<file path="src/rtl/ps2_kbd_rx.sv">
// PS/2 keyboard receiver: synchroniser, 11-bit deframer with timeout, scan-code FIFO and key tracker.
// Optional define PS2_PARITY_CHECK_EN enables odd-parity checking of received frames.
module ps2_kbd_rx #(
    parameter int FIFO_AW     = 3,
    parameter int TIMEOUT_CYC = 5000
) (
    input  logic       clk,
    input  logic       rst,
    input  logic       ps2_clk,
    input  logic       ps2_data,
    input  logic       rd_en,
    output logic [7:0] rd_data,
    output logic       rd_valid,
    output logic       overflow,
    output logic       frame_err,
    output logic [7:0] key_code,
    output logic       key_down,
    output logic [7:0] key_count
);
    localparam int DEPTH = 1 << FIFO_AW;
    localparam int TW    = $clog2(TIMEOUT_CYC + 1);

    logic clk_s1, clk_s2, clk_d;
    logic data_s1, data_s2;
    logic fall;

    logic [3:0]    bit_cnt;
    logic [7:0]    shift;
    logic [TW-1:0] tmo_cnt;
    logic          push_pend;
    logic [7:0]    push_byte;
    logic          frame_ok;

    logic [7:0]       mem [DEPTH];
    logic [FIFO_AW:0] wr_ptr, rd_ptr;
    logic             full, pop, push;
    logic             break_pend;

    // Lines idle high, so the synchroniser resets high to avoid a false edge after reset.
    always_ff @(posedge clk) begin
        if (rst) begin
            clk_s1  <= 1'b1;
            clk_s2  <= 1'b1;
            clk_d   <= 1'b1;
            data_s1 <= 1'b1;
            data_s2 <= 1'b1;
        end else begin
            clk_s1  <= ps2_clk;
            clk_s2  <= clk_s1;
            clk_d   <= clk_s2;
            data_s1 <= ps2_data;
            data_s2 <= data_s1;
        end
    end

    assign fall = clk_d & ~clk_s2;

`ifdef PS2_PARITY_CHECK_EN
    logic par_bit;
    always_ff @(posedge clk) begin
        if (rst)
            par_bit <= 1'b0;
        else if (fall && bit_cnt == 4'd9)
            par_bit <= data_s2;
    end
    assign frame_ok = data_s2 & (^{shift, par_bit});
`else
    assign frame_ok = data_s2;
`endif

    always_ff @(posedge clk) begin
        if (rst) begin
            bit_cnt   <= 4'd0;
            shift     <= 8'h00;
            tmo_cnt   <= '0;
            push_pend <= 1'b0;
            push_byte <= 8'h00;
            frame_err <= 1'b0;
        end else begin
            push_pend <= 1'b0;
            frame_err <= 1'b0;
            if (fall) begin
                tmo_cnt <= '0;
                if (bit_cnt == 4'd0) begin
                    if (!data_s2)
                        bit_cnt <= 4'd1;
                end else if (bit_cnt <= 4'd8) begin
                    shift   <= {data_s2, shift[7:1]};
                    bit_cnt <= bit_cnt + 4'd1;
                end else if (bit_cnt == 4'd9) begin
                    bit_cnt <= 4'd10;
                end else begin
                    if (frame_ok) begin
                        push_pend <= 1'b1;
                        push_byte <= shift;
                    end else begin
                        frame_err <= 1'b1;
                    end
                    bit_cnt <= 4'd0;
                end
            end else if (bit_cnt != 4'd0) begin
                // A stalled partial frame is abandoned without reporting an error.
                if (tmo_cnt == TW'(TIMEOUT_CYC - 1)) begin
                    bit_cnt <= 4'd0;
                    tmo_cnt <= '0;
                end else begin
                    tmo_cnt <= tmo_cnt + 1'b1;
                end
            end else begin
                tmo_cnt <= '0;
            end
        end
    end

    assign full     = (wr_ptr[FIFO_AW] != rd_ptr[FIFO_AW]) &&
                      (wr_ptr[FIFO_AW-1:0] == rd_ptr[FIFO_AW-1:0]);
    assign rd_valid = (wr_ptr != rd_ptr);
    assign pop      = rd_en & rd_valid;
    assign push     = push_pend & (~full | pop);
    assign rd_data  = rd_valid ? mem[rd_ptr[FIFO_AW-1:0]] : 8'h00;

    always_ff @(posedge clk) begin
        if (!rst && push)
            mem[wr_ptr[FIFO_AW-1:0]] <= push_byte;
    end

    always_ff @(posedge clk) begin
        if (rst) begin
            wr_ptr   <= '0;
            rd_ptr   <= '0;
            overflow <= 1'b0;
        end else begin
            if (push)
                wr_ptr <= wr_ptr + 1'b1;
            if (pop)
                rd_ptr <= rd_ptr + 1'b1;
            if (push_pend && full && !pop)
                overflow <= 1'b1;
        end
    end

    // Tracking follows every accepted frame, including ones the FIFO had to drop.
    always_ff @(posedge clk) begin
        if (rst) begin
            key_code   <= 8'h00;
            key_down   <= 1'b0;
            key_count  <= 8'h00;
            break_pend <= 1'b0;
        end else if (push_pend) begin
            if (push_byte == 8'hE0) begin
                break_pend <= break_pend;
            end else if (push_byte == 8'hF0) begin
                break_pend <= 1'b1;
            end else if (break_pend) begin
                key_down   <= 1'b0;
                break_pend <= 1'b0;
            end else if (!key_down) begin
                key_code  <= push_byte;
                key_down  <= 1'b1;
                key_count <= key_count + 8'd1;
            end else begin
                key_code <= push_byte;
            end
        end
    end
endmodule

</file>
<file path="config.mk">
export PLATFORM = ihp-sg13g2
export DESIGN_NAME = ps2_kbd_rx
export DESIGN_NICKNAME = d
export VERILOG_FILES = /design/src/rtl/ps2_kbd_rx.sv
export SDC_FILE = /design/constraint.sdc
export NUM_CORES = 1
export LEC_CHECK = 0
export ABC_AREA = 0
export BUFFER_PORTS_ARGS = -buffer_cell sg13g2_buf_2
export CORE_MARGIN = 17
export CORE_UTILIZATION = 54
export DETAILED_ROUTE_END_ITERATION = 10
export PLACE_DENSITY = 0.78
export REMOVE_ABC_BUFFERS = 1
export SETUP_SLACK_MARGIN = 0.2
export SYNTH_ARGS = -nofsm -noshare
export SYNTH_HDL_FRONTEND = slang
export SYNTH_SLANG_ARGS = --single-unit
</file>
<file path="constraint.sdc">
create_clock -name clk -period 1.3 [get_ports clk]
set_input_delay 0.065 -clock clk [delete_from_list [all_inputs] [get_ports clk]]
set_output_delay 0.065 -clock clk [all_outputs]
set_load 0.005 [all_outputs]
</file>
==> results.tsv, run 1 <==
metric	value	unit
Reg clk slew, reported paths	0.02	ns
relative slew slack	91.6	%
Primary FF master, synth	dfrbpq_1	
Max-cap violations	0	
synthesized area	11600	sq um
setup tns final	-0.0842	ns
Compound-Gate Fraction of Synth Area	3.76	%
total number of vias	4642	
mux contribution to synthesized area	16.5	%
DR vias/cell	5.79	
origin of the worst setup path	rd_ptr[1]$_SDFFE_PP0P_	
Final min period	1.31	ns
CTS tree	done	
Final period util	101	%
biggest fanout along the worst timing path	6	
yosys warns	1	
initial antenna violation count	0	
largest family of logic cells by synthesized area	multiplexers	
diode count	0	
pin count of the biggest net entering global routing	17	
routed len/inst	26.0	um
worst slew pin tran	0.211	ns
Layout area overhead	31.5	%
Final Slew Violations	0	
max-fanout violation count	1	
Combinational Power Share	1.1	%
xor/xnor cell area share of the yosys netlist	3.76	%
IO Count	33	
RSZ-0062 raised after global routing	true	
worst setup margin	-0.0143	ns
H-tree levels	5	
final wirelength	20.9	mm
Rows	38	
die area	32600	sq um
cts bufs inserted	49	
crit path capture type	primary output	
grt total ovfl	0	
Critical Path RT	1.24	ns
die height	181	um
slowest stage delay, CP	0.19	ns
Clock Sinks	134	
initial core utilization	55.3	%
share of layout cells above drive strength 1	23.4	%
gpl congestion	0.483	
Min-Delay Startpoint	ps2_clk	
Metal3 wire len	8.10	mm
Pleak	0.487	uW
Worst EP arrival	1.25	ns
Clock Latency Late Sink	0.37	ns
Fin. Hold Viols	0	
Psw	1600	uW
Root Buffer	buf_8	
DRT antenna net count	0	
Peak VDD IR	5.28	mV
worst r2r src	wr_ptr[2]$_SDFFE_PP0P_	
Residual DRC	0	
Metal4 wire length	1.13	mm
GRT Util Overall	8.54	%
Taps Inserted	0	
hpwl dp	12.9	mm
synth unique cells	38	
vias in the first global route	4695	
Initial DRC Count	301	
slowest CP cell	dfrbpq_2	
violated checks	fanout limit, setup timing	
clock tree buffer depth	3	
R2R Setup Slk	0	ns
Setup Skew	0.00805	ns
Max Freq	0.761	GHz
post-synthesis sequential area ratio	56.6	%
CP Launch Type	flop	
flops & latches, synth	134	
status	finished, violations left	
pwr/cell area	715	nW/um^2
# nets final	803	
DRT Metal2 WL	11.6	mm
simple logic cell fraction of the synthesized area	14.2	%
final setup fails	11	
I/O Buffers	32	
Die Wd	181	um
Core Box Area	21000	sq um
Gate Count Post-Synth	534	
Detailed Routing Iterations Pass 1	4	
sequential power share	51.5	%
clock share of power	47.4	%
critical path type	reg -> out	
Pint	9290	uW
crit-path cells	xor2_1 -> nor4_2 -> buf_4 -> buf_16 -> a21oi_2 -> buf_2	
hold crit path type	in -> reg	
synthesized area per cell	21.7	sq um
worst hold slack	0.231	ns
Filler cells	814	
switch share	14.7	%
first-pass GRT wire length	32.3	mm
[cells in the mapped netlist (all sizes together), types with 5 or more instances]
library cell  instances  area [sq um]
nor3                 10           127
xor2                 15           218
or2                   5          45.4
nand3                 9          81.6
nand2                43           323
nor4                 11           163
dfrbpq              134          6560
nand2b               21           191
inv                  10          56.2
xnor2                15           218
mux4                 16           610
a21oi                32           290
nor2                 44           319
buf                  48           530
and2                 12           111
mux2                 72          1310
or3                   5          63.5
o21ai                 5          45.4
[final cells by class]
| class | instances | area [sq um] | share of cell area (%) |
|---|---|---|---|
| tie cells | 134 | 973 | 6.38 |
| inverters | 10 | 58.1 | 0.381 |
| clock inverters | 6 | 32.7 | 0.214 |
| multi-input cells | 341 | 4590 | 30.1 |
| repair buffers | 128 | 1490 | 9.76 |
| clock buffers | 49 | 1500 | 9.87 |
| flip-flops and latches | 134 | 6600 | 43.3 |
[cells by family after synthesis]
family	count (synthesis)
and+or+nand+nor	178
DFF	134
muxes	88
buffers and inverters	58
AOI/OAI and AO/OA	45
xor gates and xnor gates	30
other	1
[layout by cell type (no fill, tap or decap), drive strengths merged]
cell         Yosys  routed
nand2           43      43
a221oi           2       2
and4             4       4
nor2b            3       3
xnor2           15      15
nor3            10      10
nor4            11      11
or2              5       5
nand2b          21      21
xor2            15      15
nor2            44      44
nand3            9       9
a22oi            3       3
nand4            4       4
mux2            72      72
a21o             3       3
dfrbpq         134     134
tiehi            1     134
or3              5       5
and2            12      12
inv             10      16
or4              2       2
o21ai            5       5
and3             2       2
mux4            16      16
buf             48     173
dlygate4sd3      0       4
a21oi           32      32
nand3b           3       3
[power groups by stage]
stage	combinational [uW]	clock (uW)	sequential [uW]
after floorplan	68.7	0	5650
after global placement	94.7	0	5650
after detailed placement	96.8	0	5650
after CTS	106	5190	5610
after global routing	135	5410	5610
final	119	5170	5610
[stage by stage]
step	total power (uW)	instance area, sq um	util, %	std cells	setup WS (ns)
after CTS	10900	14900	71.2	784	0.0281
after global placement	5750	12700	60.7	699	0.0583
final	10900	15200	72.7	802	-0.0143
after detailed placement	5750	12700	60.7	699	0.0223
after global routing	11200	15200	72.7	802	-0.0700
after floorplan	5720	12000	-	619	-0.0725
[per-layer routing]
layer	up-vias	part of all wire, %	track usage (%)
Metal1	2363	-	-
Metal4	0	5.4	0.247
Metal5	-	0	0
Metal3	153	39	12.1
Metal2	2126	56	23.2
[flip-flops by register name (all words and copies together), names as in the netlist, 4 cells and up, named ones only]
| register | cells |
|---|---|
| bit_cnt | 4 |
| key_code | 8 |
| mem | 64 |
| rd_ptr | 4 |
| key_count | 8 |
| shift | 8 |
| tmo_cnt | 13 |
| wr_ptr | 4 |
| push_byte | 8 |
[path summary, 6_finish.rpt]
path                            to  depth (start not counted)
max                     rd_data[2]                          6
min              clk_s1$_SDFF_PP1_                          3
max reg2reg    mem[2][5]$_DFFE_PP_                          9
min reg2reg  tmo_cnt[0]$_SDFF_PP0_                          1
[what timing repair did]
item,CTS,global route
endpoints found under the setup margin,105,121
cloned,0,0
hold buffers,4,0
setup buffers,26,18
resized for setup,63,39
endpoints found under the hold margin,9,0
pin swaps,20,26
[critical path, delay by kind of cell, from the launching register on]
family	cells	cell delay (ns)
AND/OR/NAND/NOR	1	0.19
buffers and inverters	3	0.32
AO/OA/AOI/OAI	1	0.03
flip-flops	1	0.19
XOR/XNOR	1	0.14
Note: power is estimated with default switching activity, not from simulation.
==> inputs of run 2 (changes only) <==
--- a/config.mk
+++ b/config.mk
@@ -8,9 +8,9 @@
 export ABC_AREA = 0
 export BUFFER_PORTS_ARGS = -buffer_cell sg13g2_buf_2
 export CORE_MARGIN = 17
-export CORE_UTILIZATION = 54
+export CORE_UTILIZATION = 60
 export DETAILED_ROUTE_END_ITERATION = 10
-export PLACE_DENSITY = 0.78
+export PLACE_DENSITY = 0.83
 export REMOVE_ABC_BUFFERS = 1
 export SETUP_SLACK_MARGIN = 0.2
 export SYNTH_ARGS = -nofsm -noshare
==> constraint.sdc (replaced) <==
create_clock -name clk -period 1.46 [get_ports clk]
set_input_delay 0.073 -clock clk [delete_from_list [all_inputs] [get_ports clk]]
set_output_delay 0.073 -clock clk [all_outputs]
set_load 0.005 [all_outputs]
==> run 2 against run 1 <==
- the flow finishes with violations (fanout limit)
- clock-buffer cell count unchanged
- final area shrank 8.6%
- die area is 8.2% lower
- sequential power fell by 11%
- clock skew up 0.0024 ns
- total power down 29%
- setup slack better by 0.15 ns
- core utilization up 1.3 points
- final cell count fell by 4.2%
- clock power down 48%
- via count down 6.4%
- non-clock buffer count fell by 34
- largest power group unchanged
==> results.tsv, run 2 (synthesized netlist as in run 1, its figures left out) <==
metric	value	unit	change
share of layout cells above drive strength 1	18.0	%	-5.5 points
Combinational Power Share	1.3	%	+0.2 points
slowest stage delay, CP	0.20	ns	about the same
Final min period	1.32	ns	
RSZ-0062 raised after global routing	true		
vias in the first global route	4591		-2.2%
max-fanout violation count	1		unchanged
Metal4 wire length	422	um	-62%
I/O Buffers	32		unchanged
Layout area overhead	20.2	%	
dpl cells	691		-1.1%
Initial DRC Count	180		-40%
Setup Skew	0.0105	ns	+0.00245 ns
clock share of power	34.6	%	-13 points
hold crit path type	in -> reg		
Max Freq	0.755	GHz	
CP most frequent cell	buf_2		
Core Box Area	18800	sq um	-10%
commonest non-fill, non-tap cells in the layout	134 x tiehi, 126 x dfrbpq_1, 72 x mux2_1		
post-layout util	74.1	%	+1.3 points
setup tns final	0	ns	+0.0842 ns
final wirelength	18.8	mm	-10%
Psw	1130	uW	-29%
max FFs per register	64		unchanged
crit path capture type	primary output		
Worst EP arrival	1.25	ns	about the same
Root Buffer	buf_4		
worst setup margin	0.135	ns	+0.149 ns
leading cell type in the layout, fill and taps excluded	tiehi		
GRT Util Overall	8.51	%	-0.026 points
routed len/inst	24.4	um	-6.2%
non-filler instance count after layout	768		-4.2%
die height	173	um	-4.2%
final setup fails	0		-11
highest metal used	Metal5		
DR vias/cell	5.65		-2.3%
DRT Metal2 WL	10.9	mm	-6.1%
Design Power	7770	uW	-29%
cell family with most CP delay	buffers and inverters		
hpwl dp	13.3	mm	+3.1%
switch share	14.6	%	-0.14 points
cts bufs inserted	49		unchanged
initial antenna violation count	0		unchanged
gpl congestion	0.475		-1.7%
diode count	0		unchanged
Critical Path RT	1.39	ns	+0.15 ns
clock tree buffer depth	3		unchanged
Final Slew Violations	0		unchanged
worst slew pin tran	0.270	ns	+0.0592 ns
crit-path cells	xor2_1 -> nor4_2 -> buf_2 -> buf_8 -> a21oi_1 -> buf_2		
DP Worst Slack	0.124	ns	+0.101 ns
die area	29900	sq um	-8.2%
Residual DRC	0		unchanged
CP Launch Type	flop		
Reg clk slew, reported paths	0.04	ns	+0.02 ns
sequential power share	64.1	%	+13 points
pin count of the biggest net entering global routing	17		unchanged
Die Wd	173	um	-4.2%
CTS tree	done		
biggest fanout along the worst timing path	8		+2
Pint	6640	uW	-29%
Pleak	0.389	uW	-20%
grt total ovfl	0		unchanged
pwr/cell area	558	nW/um^2	-22%
initial core utilization	61.6	%	+6.3 points
first-pass GRT wire length	30.2	mm	-6.5%
slowest CP cell	dfrbpq_2		
DRT antenna net count	0		unchanged
Metal3 wire len	7.39	mm	-8.8%
Clock Sinks	134		unchanged
Clock Latency Late Sink	0.42	ns	+0.05 ns
# nets final	769		-4.2%
hold path cells	3		unchanged
Rows	36		-5.3%
relative slew slack	89.2	%	-2.4 points
critical path type	reg -> out		
Final period util	90.7	%	
Worst path depth	6		unchanged
status	finished, violations left		
Fin. Hold Viols	0		unchanged
Peak VDD IR	10.1	mV	+91%
Detailed Routing Iterations Pass 1	4		unchanged
IO Count	33		unchanged
H-tree levels	5		unchanged
CP Buf/Inv Count	3		unchanged
Taps Inserted	0		unchanged
reg2reg path depth	8		-1
total number of vias	4343		-6.4%
violated checks	fanout limit		
Max-cap violations	0		unchanged
-- run 2: cell types whose count changed in the layout (fill, tap and decap cells not counted), moves of 6 or more --
cell / before / now
buf_8: 53 / 25
a21oi_1: 20 / 26
dfrbpq_1: 115 / 126
buf_4: 5 / 34
buf_1: 51 / 37
dfrbpq_2: 19 / 8
a21oi_2: 12 / 6
buf_16: 18 / 0
-- run 2: path summary, 6_finish.rpt --
check                               from  slack [ns]             endpoint
setup / recovery  rd_ptr[0]$_SDFFE_PP0P_        0.14           rd_data[0]
hold / removal                  ps2_data        0.18   data_s1$_SDFF_PP1_
setup reg to reg  wr_ptr[2]$_SDFFE_PP0P_        0.16  mem[6][0]$_DFFE_PP_
hold reg to reg        clk_s1$_SDFF_PP1_        0.28    clk_s2$_SDFF_PP1_
-- run 2: through the flow --
stage / area, sq um / hold WS [ns]
global placement: 12600 / 0.238
detailed placement: 12600 / 0.247
global route: 13900 / 0.154
floorplan: 12000 / 0.126
CTS: 13800 / 0.160
finish: 13900 / 0.177
-- run 2: tightest hold or removal path: cells and delay by family --
kind	cells	cell delay, ns
buf+inv	2	0.41
simple gates	1	0.06
-- run 2: what timing repair did --
action                                  4_1_cts  5_1_grt
endpoints found under the hold margin        14        0
endpoints found under the setup margin       72       96
hold buffers                                  4        0
gates resized for setup                      35       13
gates cloned                                  0        0
pin swaps                                     9        8
setup buffers                                 9        9
-- run 2: power groups by stage --
stage	sequential, uW	combinational (uW)	clock (uW)
after floorplan	5030	61.2	0
after global placement	5030	84.3	0
after detailed placement	5030	86.7	0
after CTS	4980	94.1	2700
after global routing	4980	119	2890
final	4980	103	2690
-- run 2: final cells by class --
type	count	area, sq um
fillers	788	4880
multi-input cells	341	4480
tie cells	134	973
repair buffers	94	951
clock inverters	6	32.7
flip-flops and latches	134	6580
inverters	10	58.1
clock buffers	49	856
-- run 2: layer usage --
| metal | vias to the layer above | GRT usage (%) |
|---|---|---|
| Metal4 | 3 | 0.135 |
| Metal1 | 2285 | - |
| Metal3 | 90 | 12.1 |
| Metal5 | - | 0 |
| Metal2 | 1965 | 23.1 |
==> inputs of run 3 (changes only) <==
--- a/config.mk
+++ b/config.mk
@@ -8,9 +8,9 @@
 export ABC_AREA = 0
 export BUFFER_PORTS_ARGS = -buffer_cell sg13g2_buf_2
 export CORE_MARGIN = 17
-export CORE_UTILIZATION = 60
+export CORE_UTILIZATION = 65
 export DETAILED_ROUTE_END_ITERATION = 10
-export PLACE_DENSITY = 0.83
+export PLACE_DENSITY = 0.89
 export REMOVE_ABC_BUFFERS = 1
 export SETUP_SLACK_MARGIN = 0.2
 export SYNTH_ARGS = -nofsm -noshare
==> constraint.sdc (replaced) <==
create_clock -name clk -period 1.7 [get_ports clk]
set_input_delay 0.085 -clock clk [delete_from_list [all_inputs] [get_ports clk]]
set_output_delay 0.085 -clock clk [all_outputs]
set_load 0.005 [all_outputs]
==> run 3 against run 2 <==
- the flow still finishes with violations (fanout limit)
- first-iteration DRC count is 23% higher
- core utilization is 5.6 points higher
- combinational power decreased by 15%
- global-route usage rose by 0.86 points
- sequential power shrank 14%
- wire length about the same
- sequential cell count did not move
- highest routed layer is now Metal4
==> results.tsv, run 3 (synthesized netlist as in run 1, its figures left out) <==
metric	value	unit	change
GRT Util Overall	9.37	%	+0.86 points
total number of vias	4273		-1.6%
Final Slew Violations	0		unchanged
Final min period	1.40	ns	
crit-path cells	buf_8 -> mux4_1 -> nand2_1 -> a21oi_1 -> buf_2		
initial antenna violation count	0		unchanged
final setup fails	0		unchanged
Worst EP arrival	1.31	ns	+0.06 ns
Filler cells	617		-22%
relative slew slack	83.8	%	-5.4 points
clock tree buffer depth	3		unchanged
grt total ovfl	0		unchanged
Max Freq	0.717	GHz	
slowest stage delay, CP	0.28	ns	+0.08 ns
Fin. Hold Viols	0		unchanged
commonest non-fill, non-tap cells in the layout	134 x tiehi, 130 x dfrbpq_1, 72 x mux2_1		
max FFs per register	64		unchanged
Max-cap violations	0		unchanged
Taps Inserted	0		unchanged
Rows	34		-5.6%
max-fanout violation count	1		unchanged
setup tns final	0	ns	unchanged
hold crit path type	in -> reg		
hpwl dp	13.4	mm	+0.48%
Die Wd	168	um	-3.2%
H-tree levels	5		unchanged
RSZ-0062 raised after global routing	false		
die height	168	um	-3.2%
Reg clk slew, reported paths	0.04	ns	about the same
Clock Latency Late Sink	0.43	ns	about the same
area of the multi-input gates	4430	sq um	-1.1%
dpl cell area	12600	sq um	-0.24%
Detailed Routing Iterations Pass 1	4		unchanged
Clock Sinks	134		unchanged
final wirelength	18.8	mm	about the same
Final Instance Area	13600	sq um	-2.3%
I/O Buffers	32		unchanged
cts bufs inserted	49		unchanged
pwr/cell area	490	nW/um^2	-12%
Setup Skew	0.0119	ns	+0.00136 ns
violated checks	fanout limit		
sequential cell area	6570	sq um	-0.11%
pin count of the biggest net entering global routing	17		unchanged
Residual DRC	0		unchanged
routed len/inst	25.0	um	+2.3%
CP Launch Type	flop		
share of layout cells above drive strength 1	14.1	%	-3.9 points
Initial DRC Count	222		+23%
vias in the first global route	4546		-0.98%
worst hold slack	0.186	ns	+0.00918 ns
Layout area overhead	17.5	%	
dpl cells	688		-0.43%
Final period util	82.1	%	
biggest fanout along the worst timing path	7		-1
leading cell type in the layout, fill and taps excluded	tiehi		
initial core utilization	67.8	%	+6.2 points
first-pass GRT wire length	30.3	mm	+0.33%
Core Box Area	17100	sq um	-9.2%
non-filler instance count after layout	751		-2.2%
Pleak	0.306	uW	-21%
Critical Path RT	1.62	ns	+0.23 ns
# nets final	752		-2.2%
slowest CP cell	dfrbpq_2		
CTS tree	done		
crit path capture type	primary output		
Peak VDD IR	11.9	mV	+18%
status	finished, violations left		
IO Count	33		unchanged
diode count	0		unchanged
DRT antenna net count	0		unchanged
Root Buffer	buf_4		
worst slew pin tran	0.405	ns	+0.135 ns
gpl congestion	0.479		+0.97%
critical path type	reg -> out		
DR vias/cell	5.69		+0.62%
die area	28100	sq um	-6.2%
[run 3: changes by cell type in the layout (fill, tap and decap cells not counted), sizes merged]
cell,delta
buf,-17
[run 3: cell type report]
cell class / count / share of cell area (%)
inverter: 10 / 0.413
sequential: 134 / 48.3
clock inverter: 6 / 0.240
clock buffer: 49 / 6.29
timing repair buffer: 77 / 5.09
multi-input combinational: 341 / 32.6
tie: 134 / 7.14
[run 3: layer usage]
layer   part of all wire (%)  vias up  routed length (um)  track usage, %
Metal1                     -     2254                   -               -
Metal2                    58     1920               10900            26.1
Metal3                    39       99                7290            12.8
Metal4                   3.0        0                 568           0.162
Metal5                     0        -                   0               0
[run 3: path summary, 6_finish.rpt]
path                                              from             endpoint  slack, ns  cells after the start
worst min-delay path                           ps2_clk    clk_s1$_SDFF_PP1_       0.19                      3
worst max register to register  rd_ptr[1]$_SDFFE_PP0P_  mem[5][3]$_DFFE_PP_       0.30                      6
worst min register to register       clk_s1$_SDFF_PP1_    clk_s2$_SDFF_PP1_       0.29                      1
worst max-delay path                              flop           rd_data[3]       0.30                      5
[run 3: repair_timing]
action	CTS	global route
cloned	0	0
endpoints found under the setup margin	9	9
hold buffers	4	0
resized for setup	1	8
hold endpoints to repair	11	0
setup buffers	1	3
pin swaps	1	3
[run 3: power by group]
| group | internal (uW) | switching [uW] |
|---|---|---|
| logic | 25.6 | 62.3 |
| clock network | 1410 | 897 |
| registers | 4270 | 6.76 |
[run 3: metrics by stage]
step	setup WS (ns)	utilization, %	total power (uW)
floorplan	0.328	-	4370
global placement	0.364	73.8	4390
detailed placement	0.318	73.8	4400
CTS	0.204	79.4	6670
global route	0.198	79.7	6870
finish	0.305	79.7	6670
[run 3: critical path: cells and delay by family, from the launching register on]
| kind | cells | cell delay [ns] |
|---|---|---|
| buffers and inverters | 2 | 0.23 |
| AOI/OAI and AO/OA | 1 | 0.06 |
| and+or+nand+nor | 1 | 0.05 |
| muxes | 1 | 0.26 |
| DFF | 1 | 0.28 |
